`src/rtl/field_pkg.sv`:
```
// field_pkg: cell codes, FSM states and LFSR taps shared by the snake field builder.
package field_pkg;
    localparam logic [1:0] CELL_EMPTY = 2'b00;
    localparam logic [1:0] CELL_SNAKE = 2'b01;
    localparam logic [1:0] CELL_APPLE = 2'b10;
    localparam logic [1:0] CELL_BLOCK = 2'b11;
    typedef enum logic [2:0] {IDLE, CLEAR, DRAW, APPLE, FIN} state_t;
    // Taps 16,14,13,11 of a right-shifting Fibonacci LFSR sit at bits 0,2,3,5.
    localparam logic [15:0] LFSR_TAPS = 16'h002D;
endpackage

```
`src/rtl/field_builder_if.sv`:
```
// field_builder_if: request/result bundle between snake logic and the field builder.
interface field_builder_if #(
    parameter int SIZE_X = 10,
    parameter int SIZE_Y = 10,
    parameter int COORD_W = 8,
    parameter int MAX_LEN = SIZE_X * SIZE_Y
);
    localparam int N = SIZE_X * SIZE_Y;
    logic step;
    logic grow;
    logic [15:0] lengh;
    logic [2*COORD_W*MAX_LEN-1:0] snake_xy;
    logic block_we;
    logic [COORD_W-1:0] block_x;
    logic [COORD_W-1:0] block_y;
    logic [2*N-1:0] field;
    logic [15:0] empty_cells;
    logic [COORD_W-1:0] apple_x;
    logic [COORD_W-1:0] apple_y;
    logic busy;
    logic done;
    logic collision;
    logic ate;
    logic field_full;
    modport master (
        output step, grow, lengh, snake_xy, block_we, block_x, block_y,
        input field, empty_cells, apple_x, apple_y, busy, done, collision, ate, field_full
    );
    modport slave (
        input step, grow, lengh, snake_xy, block_we, block_x, block_y,
        output field, empty_cells, apple_x, apple_y, busy, done, collision, ate, field_full
    );
endinterface

```
`src/rtl/field_builder_lfsr16.sv`:
```
// lfsr16: free-running 16-bit Fibonacci LFSR used to seed the apple scan.
module lfsr16
    import field_pkg::*;
#(
    parameter logic [15:0] SEED = 16'hACE1
) (
    input  logic        clk,
    input  logic        rst,
    output logic [15:0] out
);
    always_ff @(posedge clk)
        if (rst) out <= SEED;
        else out <= {^(out & LFSR_TAPS), out[15:1]};
endmodule

```
`src/rtl/field_builder.sv`:
```
// field_builder: rebuilds the snake cell map one segment per cycle, flags collisions,
// tracks apple consumption and places a new apple via an LFSR-seeded wrapping scan.
module field_builder
    import field_pkg::*;
#(
    parameter int SIZE_X = 10,
    parameter int SIZE_Y = 10,
    parameter int COORD_W = 8,
    parameter int MAX_LEN = SIZE_X * SIZE_Y,
    parameter logic [15:0] SEED = 16'hACE1
) (
    input logic clk,
    input logic rst,
    field_builder_if.slave bus
);
    localparam int N = SIZE_X * SIZE_Y;
    localparam int IW = $clog2(N);
    state_t state, state_next;
    logic [15:0] lfsr, len_l, idx, empty_cells, blocks;
    logic [2*N-1:0] field;
    logic [COORD_W-1:0] apple_x, apple_y;
    logic [IW-1:0] pos, cnt, seg_c, blk_c, start;
    logic [31:0] sx, sy, bx, by;
    logic [1:0] seg_cell, blk_cell, pos_cell;
    logic seg_in, blk_ok, eat, found, last, want_apple, place, apple_pres, grow_l;
    logic busy, done, collision, ate, field_full;

    lfsr16 #(.SEED(SEED)) u_lfsr (.clk(clk), .rst(rst), .out(lfsr));

    assign sx = 32'(bus.snake_xy[2*COORD_W*idx +: COORD_W]);
    assign sy = 32'(bus.snake_xy[2*COORD_W*idx + COORD_W +: COORD_W]);
    assign seg_in = sx < SIZE_X && sy < SIZE_Y;
    assign seg_c = IW'(sy * SIZE_X + sx);
    assign seg_cell = field[2*seg_c +: 2];
    assign bx = 32'(bus.block_x);
    assign by = 32'(bus.block_y);
    assign blk_c = IW'(by * SIZE_X + bx);
    assign blk_cell = field[2*blk_c +: 2];
    assign blk_ok = state == IDLE && bus.block_we && bx < SIZE_X && by < SIZE_Y && blk_cell == CELL_EMPTY;
    assign pos_cell = field[2*pos +: 2];
    assign found = pos_cell == CELL_EMPTY;
    assign place = state == APPLE && found;
    assign eat = state == DRAW && seg_in && seg_cell == CELL_APPLE;
    assign last = idx == len_l - 1'b1;
    // An apple eaten by the final segment must still trigger placement.
    assign want_apple = !(apple_pres && !eat) || grow_l;
    assign start = IW'((32'(lfsr) * N) >> 16);

    always_ff @(posedge clk) state <= rst ? IDLE : state_next;

    always_comb begin
        state_next = state;
        case (state)
            IDLE:    state_next = bus.step ? CLEAR : IDLE;
            CLEAR:   state_next = len_l != '0 ? DRAW : want_apple ? APPLE : FIN;
            DRAW:    state_next = !last ? DRAW : want_apple ? APPLE : FIN;
            APPLE:   state_next = found || cnt == IW'(N - 1) ? FIN : APPLE;
            default: state_next = IDLE;
        endcase
    end

    always_ff @(posedge clk) begin
        if (rst) begin
            field <= {{(2*N-2){1'b0}}, CELL_APPLE};
            empty_cells <= 16'(N - 1);
            apple_x <= '0;
            apple_y <= '0;
            apple_pres <= 1'b1;
            blocks <= '0;
            grow_l <= 1'b0;
            collision <= 1'b0;
            ate <= 1'b0;
            field_full <= 1'b0;
            len_l <= '0;
            idx <= '0;
            pos <= '0;
            cnt <= '0;
            busy <= 1'b0;
            done <= 1'b0;
        end else begin
            busy <= state_next != IDLE;
            done <= state_next == FIN;
            grow_l <= (grow_l && !place) || bus.grow;
            case (state)
                IDLE: begin
                    if (blk_ok) begin
                        field[2*blk_c +: 2] <= CELL_BLOCK;
                        blocks <= blocks + 1'b1;
                        empty_cells <= empty_cells - 1'b1;
                    end
                    if (bus.step) begin
                        collision <= 1'b0;
                        ate <= 1'b0;
                        field_full <= 1'b0;
                        len_l <= bus.lengh > 16'(MAX_LEN) ? 16'(MAX_LEN) : bus.lengh;
                        idx <= '0;
                    end
                end
                CLEAR: begin
                    for (int i = 0; i < N; i++)
                        if (field[2*i +: 2] == CELL_SNAKE) field[2*i +: 2] <= CELL_EMPTY;
                    empty_cells <= 16'(N) - blocks - 16'(apple_pres);
                end
                DRAW: begin
                    idx <= idx + 1'b1;
                    if (!seg_in || seg_cell == CELL_BLOCK || seg_cell == CELL_SNAKE) collision <= 1'b1;
                    else begin
                        field[2*seg_c +: 2] <= CELL_SNAKE;
                        if (eat) begin
                            ate <= 1'b1;
                            apple_pres <= 1'b0;
                        end else empty_cells <= empty_cells - 1'b1;
                    end
                end
                APPLE: begin
                    if (found) begin
                        field[2*pos +: 2] <= CELL_APPLE;
                        apple_x <= COORD_W'(32'(pos) % SIZE_X);
                        apple_y <= COORD_W'(32'(pos) / SIZE_X);
                        empty_cells <= empty_cells - 1'b1;
                        apple_pres <= 1'b1;
                    end else begin
                        pos <= pos == IW'(N - 1) ? '0 : pos + 1'b1;
                        cnt <= cnt + 1'b1;
                        if (cnt == IW'(N - 1)) field_full <= 1'b1;
                    end
                end
                default: ;
            endcase
            if (state_next == APPLE && state != APPLE) begin
                pos <= start;
                cnt <= '0;
            end
        end
    end

    assign bus.field = field;
    assign bus.empty_cells = empty_cells;
    assign bus.apple_x = apple_x;
    assign bus.apple_y = apple_y;
    assign bus.busy = busy;
    assign bus.done = done;
    assign bus.collision = collision;
    assign bus.ate = ate;
    assign bus.field_full = field_full;
endmodule

```
`src/flat_wrapper.sv`:
```
// flat-port wrapper written by rule: the top's interface ports become plain ports
module field_builder_flat import field_pkg::*;
#(
    parameter int SIZE_X = 10,
    parameter int SIZE_Y = 10,
    parameter int COORD_W = 8,
    parameter int MAX_LEN = SIZE_X * SIZE_Y,
    parameter logic [15:0] SEED = 16'hACE1
)
  (clk, rst, bus_step, bus_grow, bus_lengh, bus_snake_xy, bus_block_we, bus_block_x, bus_block_y, bus_field, bus_empty_cells, bus_apple_x, bus_apple_y, bus_busy, bus_done, bus_collision, bus_ate, bus_field_full);
  field_builder_if #(.SIZE_X(SIZE_X), .SIZE_Y(SIZE_Y), .COORD_W(COORD_W), .MAX_LEN(MAX_LEN)) bus_i ();
  input logic clk;
  input logic rst;
  input wire logic [$bits(bus_i.step)-1:0] bus_step;
  input wire logic [$bits(bus_i.grow)-1:0] bus_grow;
  input wire logic [$bits(bus_i.lengh)-1:0] bus_lengh;
  input wire logic [$bits(bus_i.snake_xy)-1:0] bus_snake_xy;
  input wire logic [$bits(bus_i.block_we)-1:0] bus_block_we;
  input wire logic [$bits(bus_i.block_x)-1:0] bus_block_x;
  input wire logic [$bits(bus_i.block_y)-1:0] bus_block_y;
  output wire logic [$bits(bus_i.field)-1:0] bus_field;
  output wire logic [$bits(bus_i.empty_cells)-1:0] bus_empty_cells;
  output wire logic [$bits(bus_i.apple_x)-1:0] bus_apple_x;
  output wire logic [$bits(bus_i.apple_y)-1:0] bus_apple_y;
  output wire logic [$bits(bus_i.busy)-1:0] bus_busy;
  output wire logic [$bits(bus_i.done)-1:0] bus_done;
  output wire logic [$bits(bus_i.collision)-1:0] bus_collision;
  output wire logic [$bits(bus_i.ate)-1:0] bus_ate;
  output wire logic [$bits(bus_i.field_full)-1:0] bus_field_full;
  assign bus_i.step = bus_step;
  assign bus_i.grow = bus_grow;
  assign bus_i.lengh = bus_lengh;
  assign bus_i.snake_xy = bus_snake_xy;
  assign bus_i.block_we = bus_block_we;
  assign bus_i.block_x = bus_block_x;
  assign bus_i.block_y = bus_block_y;
  assign bus_field = bus_i.field;
  assign bus_empty_cells = bus_i.empty_cells;
  assign bus_apple_x = bus_i.apple_x;
  assign bus_apple_y = bus_i.apple_y;
  assign bus_busy = bus_i.busy;
  assign bus_done = bus_i.done;
  assign bus_collision = bus_i.collision;
  assign bus_ate = bus_i.ate;
  assign bus_field_full = bus_i.field_full;
  field_builder #(.SIZE_X(SIZE_X), .SIZE_Y(SIZE_Y), .COORD_W(COORD_W), .MAX_LEN(MAX_LEN), .SEED(SEED)) u_core (.clk(clk), .rst(rst), .bus(bus_i));
endmodule
```
`config.mk`:
```
export PLATFORM = asap7
export DESIGN_NAME = field_builder_flat
export DESIGN_NICKNAME = d
export VERILOG_FILES = /design/src/rtl/field_pkg.sv /design/src/rtl/field_builder_if.sv /design/src/rtl/field_builder_lfsr16.sv /design/src/rtl/field_builder.sv /design/src/flat_wrapper.sv
export SDC_FILE = /design/constraint.sdc
export NUM_CORES = 2
export LEC_CHECK = 0
export ABC_AREA = 1
export BUFFER_PORTS_ARGS = -buffer_cell BUFx2_ASAP7_75t_R
export CAP_MARGIN = 10
export CORE_AREA = 1 1 62.3 62.5
export CORNER = BC
export DETAILED_ROUTE_END_ITERATION = 10
export DIE_AREA = 0 0 63.3 63.5
export GPL_ROUTABILITY_DRIVEN = 0
export PLACE_DENSITY = 0.49
export SETUP_SLACK_MARGIN = 40.0
export SLEW_MARGIN = 20
export SYNTH_ARGS = -nofsm -noshare
export SYNTH_HDL_FRONTEND = slang
export SYNTH_SLANG_ARGS = --single-unit
```
`constraint.sdc`:
```
# times in ps, capacitances in fF
create_clock -name clk -period 1520 [get_ports clk]
set_input_delay 76 -clock clk [delete_from_list [all_inputs] [get_ports clk]]
set_output_delay 76 -clock clk [all_outputs]
set_load 0.5 [all_outputs]
```
# --- Word level (Yosys, flattened, before mapping) ---
# Cells that the tools add are included.
op_classes:
  n_addsub: 14
  mul: 3
  n_div: 2
  magnitude_cmp: 5
  eq_ne: 222
  n_shift: 11
  n_mux: 138
  n_bitwise: 1
  reduce_logical: 143
ops:
  columns: ["op", "n"]
  rows:
  - ["1600-bit by 21-bit variable part select with 8-bit output", 1]
  - ["1600-bit by 33-bit variable part select with 8-bit output", 1]
  - ["200-bit case mux with 4 select lines", 1]
  - ["200-bit bitwise mux", 3]
  - ["200-bit two-way mux", 3]
  - ["2-bit by 34-bit variable shift with 200-bit output, first input constant", 3]
  - ["2-bit by 34-bit variable part select with 200-bit output, first input constant", 3]
  - ["200-bit by 9-bit variable part select with 2-bit output", 3]
  - ["5-bit AND reduction", 101]
  - ["2-bit by 1-bit inequality test with 1-bit output, second input constant", 103]
  - ["2-bit by 1-bit == test with 1-bit output, second input constant", 101]
  - ["2-bit two-way mux", 100]
  - ["8-bit negator with 34-bit output", 3]
  - ["16-bit two-way mux", 6]
  - ["16-bit case mux with 4 select lines", 1]
  - ["16-bit by 1-bit adder with 16-bit output, second input constant", 2]
  - ["7-bit by 4-bit divider with 32-bit output, second input constant", 1]
  - ["8-bit by 4-bit less-than comparator with 1-bit output, second input constant", 4]
  - ["7-bit by 4-bit remainder unit with 32-bit output, second input constant", 1]
  - ["16-bit case mux with 2 select lines", 1]
  - ["16-bit by 1-bit subtractor with 16-bit output, second input constant", 2]
  - ["7-bit two-way mux", 4]
  - ["20-bit by 4-bit adder with 21-bit output, second input constant", 1]
  - ["16-bit by 5-bit multiplier with 21-bit output, second input constant", 1]
  - ["33 further kinds", 89]
word_totals:
  register_bits: 320
  inputBits: 1637
  out_inout_bits: 237
  wordCells: 656

# --- Depth between registers and ports, before layout ---
logic_depth:
  word_depth: 18
  depth_mapped: 34
  depth_no_buf: 30

# --- Cells and area by module ---
# A second synthesis with hierarchy kept.
hier_totals:
  hier_cells: 7139
  hier_area_um2: 745.242
by_module_without_submodules:
  columns: ["mod", "instances", "cells_each", "area_each_um2", "seq_area_each_um2"]
  rows:
  - ["field_builder", 1, 7083, 737.456, 83.398]
  - ["lfsr16", 1, 56, 7.786, 4.666]

# --- Worst setup path after synthesis ---
# OpenSTA, ideal clock, no wires.
synth_path:
  path_kind: "register to register"
  from: "register u_core.idx[2]"
  to: "register u_core.field[151] (netlist: u_core.bus.field[151])"
  setup_time_ps: 13.9
  t_arrival_ps: 638.8
  required_time_ps: 1506.1
  path_slack_ps: 867.3
  path_stages_with_launch: 30
  path_buffers: 6
  synth_period_minus_slack_ps: 652.7
  cell_sequence: "DFFHQNx1 -> BUFx3 -> AND2x4 -> BUFx2 -> BUFx2 -> BUFx2 -> BUFx2 -> OA21x2 -> OR5x1 -> AND3x1 -> INVx1 -> AOI22x1 -> NAND2x1 -> INVx1 -> FAx1 -> INVx1 -> AOI21x1 -> NAND2x1 -> INVx1 -> NAND2x2 -> NOR2x1 -> NAND2x2 -> NAND2x2 -> INVx1 -> BUFx2 -> NOR2x1 -> NOR2x1 -> AO211x2 -> NAND2x1 -> AOI21x1"
synth_via:
  elab_chain_cells: 10
  word_cells_on_any_way: 22
  cone_classes: "add/sub: 3; mul: 1; order compare: 2; eq/ne: 3; shift: 5; mux: 3; reduce/logical: 5"
synth_rtl:
  columns: ["element", "line", "text"]
  rows:
  - ["from (decl)", "field_builder.sv:19", "logic [15:0] lfsr, len_l, idx, empty_cells, blocks;"]
  - ["from (signal assigned)", "field_builder.sv:105", "idx <= idx + 1'b1;"]
  - ["20-bit by 4-bit adder with 21-bit output", "field_builder.sv:31", "assign sy = 32'(bus.snake_xy[2*COORD_W*idx + COORD_W +: COORD_W]);"]
  - ["1600-bit by 33-bit variable part select with 8-bit output", "field_builder.sv:31", null]
  - ["8-bit by 3-bit multiplier with 6-bit output", "field_builder.sv:33", "assign seg_c = IW'(sy * SIZE_X + sx);"]
  - ["7-bit adder", "field_builder.sv:33", null]
  - ["200-bit by 9-bit variable part select with 2-bit output", "field_builder.sv:34", "assign seg_cell = field[2*seg_c +: 2];"]
  - ["2-bit == test", "field_builder.sv:106", "if (!seg_in || seg_cell == CELL_BLOCK || seg_cell == CELL_SNAKE) collision <= 1'b1;"]
  - ["1-bit logical OR (2 in series)", "field_builder.sv:106", null]
  - ["2-bit inequality test (no source line)", null, null]
  - ["5-bit AND reduction (no source line)", null, null]
  - ["to (signal assigned)", "field_builder.sv:64", "field <= {{(2*N-2){1'b0}}, CELL_APPLE};"]
  - ["to (decl)", "field_builder.sv:20", "logic [2*N-1:0] field;"]
# Parallel ways exist; a longest one is shown, timed or not. The select of a mux whose other input is x is not followed.
# A chain may end at the register's enable or synchronous reset.

# --- Final worst setup path ---
layout_path:
  from: "register u_core.idx[0]"
  to: "register u_core.field[119] (netlist: u_core.bus.field[119])"
# The elaborated chain is that of the path after synthesis.

==> summary.md <==
| Metric | Value |
|---|---|
| Gr usage total | 0.142 |
| Die height | 63.5 µm |
| Cell count along the critical path | 30 |
| Die Wd | 63.3 µm |
| Cells after DPL | approximately 9.7k |
| Yosys warning total | 1 |
| Vias in the first global route | 72.7k |
| Hold WC Path Type | in -> reg |
| CP Launch Type | flip-flop |
| Power Density | about 2500 nW/µm² |
| Hpwl dp | between 40000 and 50000 µm |
| Routed wl M3 | 21900 µm |
| Number of max-cap violations | 0 |
| LEAKAGE | 616 nW |
| TritonCTS clock tree | done |
| FP Rows | between 200 and 250 |
| Hold depth | 3 |
| WL M4 | 8240 µm |
| Sink Count | 302 |
| CP endpoint kind | flip-flop |
| Relative slew slack | 0.136 |
| First-pass GRT wire length | about 64000 µm |
| Register area share after synthesis | 0.111 |
| CP dominant cell by count | NAND2x1 |
| DIE AREA | about 4000 µm² |
| Least-Margin Pin Slew | 276 ps |
| Starting density of the core | 0.211 |
| Vias | 85.8k |
| Status | finished clean |
| Hold slack | just over 20 ps |
| Wire length on M2 | 16700 µm |
| Crit-path max FO | 81 |
| Placed Area | 910 µm² |
| Layout Nets | 10.7k |
| Clock Latency Late Sink | 75 ps |
| Hold Violations, Final | 0 |
| Core area | between 3000 and 4000 µm² |
| IO Port Bufs | 1865 |
| Antenna Nets Post-Route | 0 |
| Buffers plus inverters on the worst setup path | 7 |
| Total power | 2.27 mW |
| Reg2Reg Depth | 30 |
| Most used DFF post-synth | DFFHQNx1 |
| Hold Crit Start | bus_lengh[4] |
| Max Root-Sink Buffers | 3 |
| Delay-heaviest family, CP | simple AND/OR/NAND/NOR gates |
| Post-route cell area | 927 µm² |
| Setup TNS | 0 ps |
| Period utilisation layout | 0.819 |
| Netlist cell types | 46 |
| Reg-to-Reg Start | u_core.idx[0] |
| Hold path endpoint | u_core.len_l[4] |
| Required time of the critical path | roughly 1600 ps |
| Crit path DAT | 1299 ps |
| Fmax | 803 MHz |
| Crit Path Class | reg -> reg |
| RR Endpoint | u_core.bus.field[119] |
| CTS Hold Bufs | 0 |
| # resized after CTS | 0 |
| Peak supply drop | about 1500 µV |
| Final wirelength | 50400 µm |
| Pin count of the biggest net entering global routing | 135 |
| Async set-reset flop share out of synthesis | 0 |
| Growth of design area from synthesis to finish | 16.8% |
| Flop-to-flop setup slack | 275 ps |
| Reg clk slew, reported paths | 16 ps |
| Antenna Cells | 0 |
| Synth Area per Inst | 0.103 µm² |
| Vias/cell | ~9 |
| Syn Inst Count | 7681 |
| FF+latch count, synth | 302 |
| Final setup fails | 0 |
| Max stage delay cell, worst path | INVx1 |
| Total gr overflow | 0 |
| Initial DRT Pass Iterations | 5 |
| Avg WL per Cell | 5.17 µm |
| Root Driver | BUFx16f |
| I/O pin count | about 1.9k |
| Proportion of layout cells with a drive suffix above 1 | 0.365 |
| # DRC | 0 |
| Final Skew | about 13 ps |
| Starting DRT DRC Count | 1587 |
| Max-slew violations | 0 |
| Setup bufs post-CTS | 0 |
| H-tree levels | 1 |
| Fin cells | 9749 |
| Crit path time final | 1245 ps |
| Syn Std Cell Area | between 700 and 800 µm² |
| Largest stage delay, worst path | ~130 ps |
| TritonCTS buffer count | 22 |
| RSZ-0062 raised after global routing | no |
-- cells in the mapped netlist, types with 92 or more instances --
cell type | number | area (µm²)
AND2x2 | 215 | 18.8
AND3x1 | 388 | 33.9
AO21x1 | 768 | 67.2
AO22x1 | 273 | 35.8
AOI21x1 | 528 | 61.6
BUFx2 | 510 | 37.2
BUFx3 | 92 | 8.05
DFFHQNx1 | 302 | 88.1
INVx1 | 828 | 36.2
NAND2x1 | 820 | 71.7
NOR2x1 | 479 | 41.9
OA21x2 | 836 | 85.3
OAI21x1 | 749 | 87.4
-- stage by stage --
step                      utilization  setup slack [ps]
after floorplan                     -               867
after global placement          0.243               368
after detailed placement        0.243               361
after CTS                       0.246               338
after global routing            0.247               262
final                           0.247               275
-- sequential cells by signal (all words and copies together), names as in the netlist --
register	flops
u_core.bus.apple_x	4
u_core.len_l	7
u_core.pos	7
u_core.idx	16
u_core.bus.apple_y	4
u_core.bus.ate	1
u_core.bus.collision	1
u_core.grow_l	1
u_core.bus.field	200
u_core.bus.busy	1
u_core.bus.done	1
u_core.bus.field_full	1
u_core.u_lfsr.out	16
u_core.state	2
u_core.bus.empty_cells	16
u_core.blocks	16
u_core.apple_pres	1
u_core.cnt	7
-- per-layer routing --
metal / up-vias / share of wire / global-route usage
M1: 29469 / - / -
M2: 46678 / 0.33 / 0.283
M3: 8001 / 0.44 / 0.266
M4: 1652 / 0.16 / 0.0977
M5: 22 / 0.068 / 0.0547
M6: 8 / 0.00064 / 0.000517
M7: - / 0.000060 / 0
-- cell type report --
class	count	area, µm²
clock buffer	34	13.0
clock inverter	4	0.365
fill	18143	2830
inverter	840	37.3
multi-input combinational	5882	616
sequential	302	88.2
tap	683	19.9
tie	8	0.350
timing repair buffer	1996	151
-- worst reg2reg max path: cells and delay by family (launching register included) --
kind                     cells  stage delay [ps]
buffers and inverters        7              415
adder cells (fa/ha/maj)      1               50
flip-flops                   1               90
AND/OR/NAND/NOR             13              462
AO/OA/AOI/OAI                9              211
-- cell usage in the layout (no fill, tap or decap), types with 84 or more instances in the layout --
master,synthesis,routed
AOI21x1,528,528
DFFHQNx1,302,297
BUFx2,510,1867
AND3x1,388,386
AO22x1,273,273
AO221x1,86,86
INVx1,828,822
AOI22x1,91,91
NAND3x1,84,84
OA21x2,836,836
NAND2x1,820,820
OAI21x1,749,749
BUFx3,92,94
NOR2x1,479,477
AO21x1,768,767
AND2x2,215,215
-- power breakdown --
group / total (mW) / switching [mW] / internal [mW]
clock: 0.401 / 0.142 / 0.259
sequential: 0.388 / 0.0408 / 0.347
combinational: 1.48 / 0.956 / 0.527
total: 2.27 / 1.14 / 1.13
-- cell families after synthesis --
kind of cell,Yosys count,synth area share
compound gates,3476,0.484
xor+xnor,95,0.0192
fa+ha+maj,13,0.00298
buf+inv,1496,0.112
flops,302,0.111
other cells,1,0.0000551
simple gates,2298,0.270
-- worst max path at each step --
stage / start / to / slack [ps]
global placement: u_core.idx[1] / u_core.bus.field[52] / 368
CTS: u_core.idx[1] / u_core.bus.field[119] / 338
finish: u_core.idx[0] / u_core.bus.field[119] / 275
floorplan: u_core.idx[2] / u_core.bus.field[151] / 867
detailed placement: u_core.idx[1] / u_core.bus.field[52] / 361
global route: u_core.idx[1] / u_core.bus.field[150] / 262
Power figures use the tool's default switching activity.
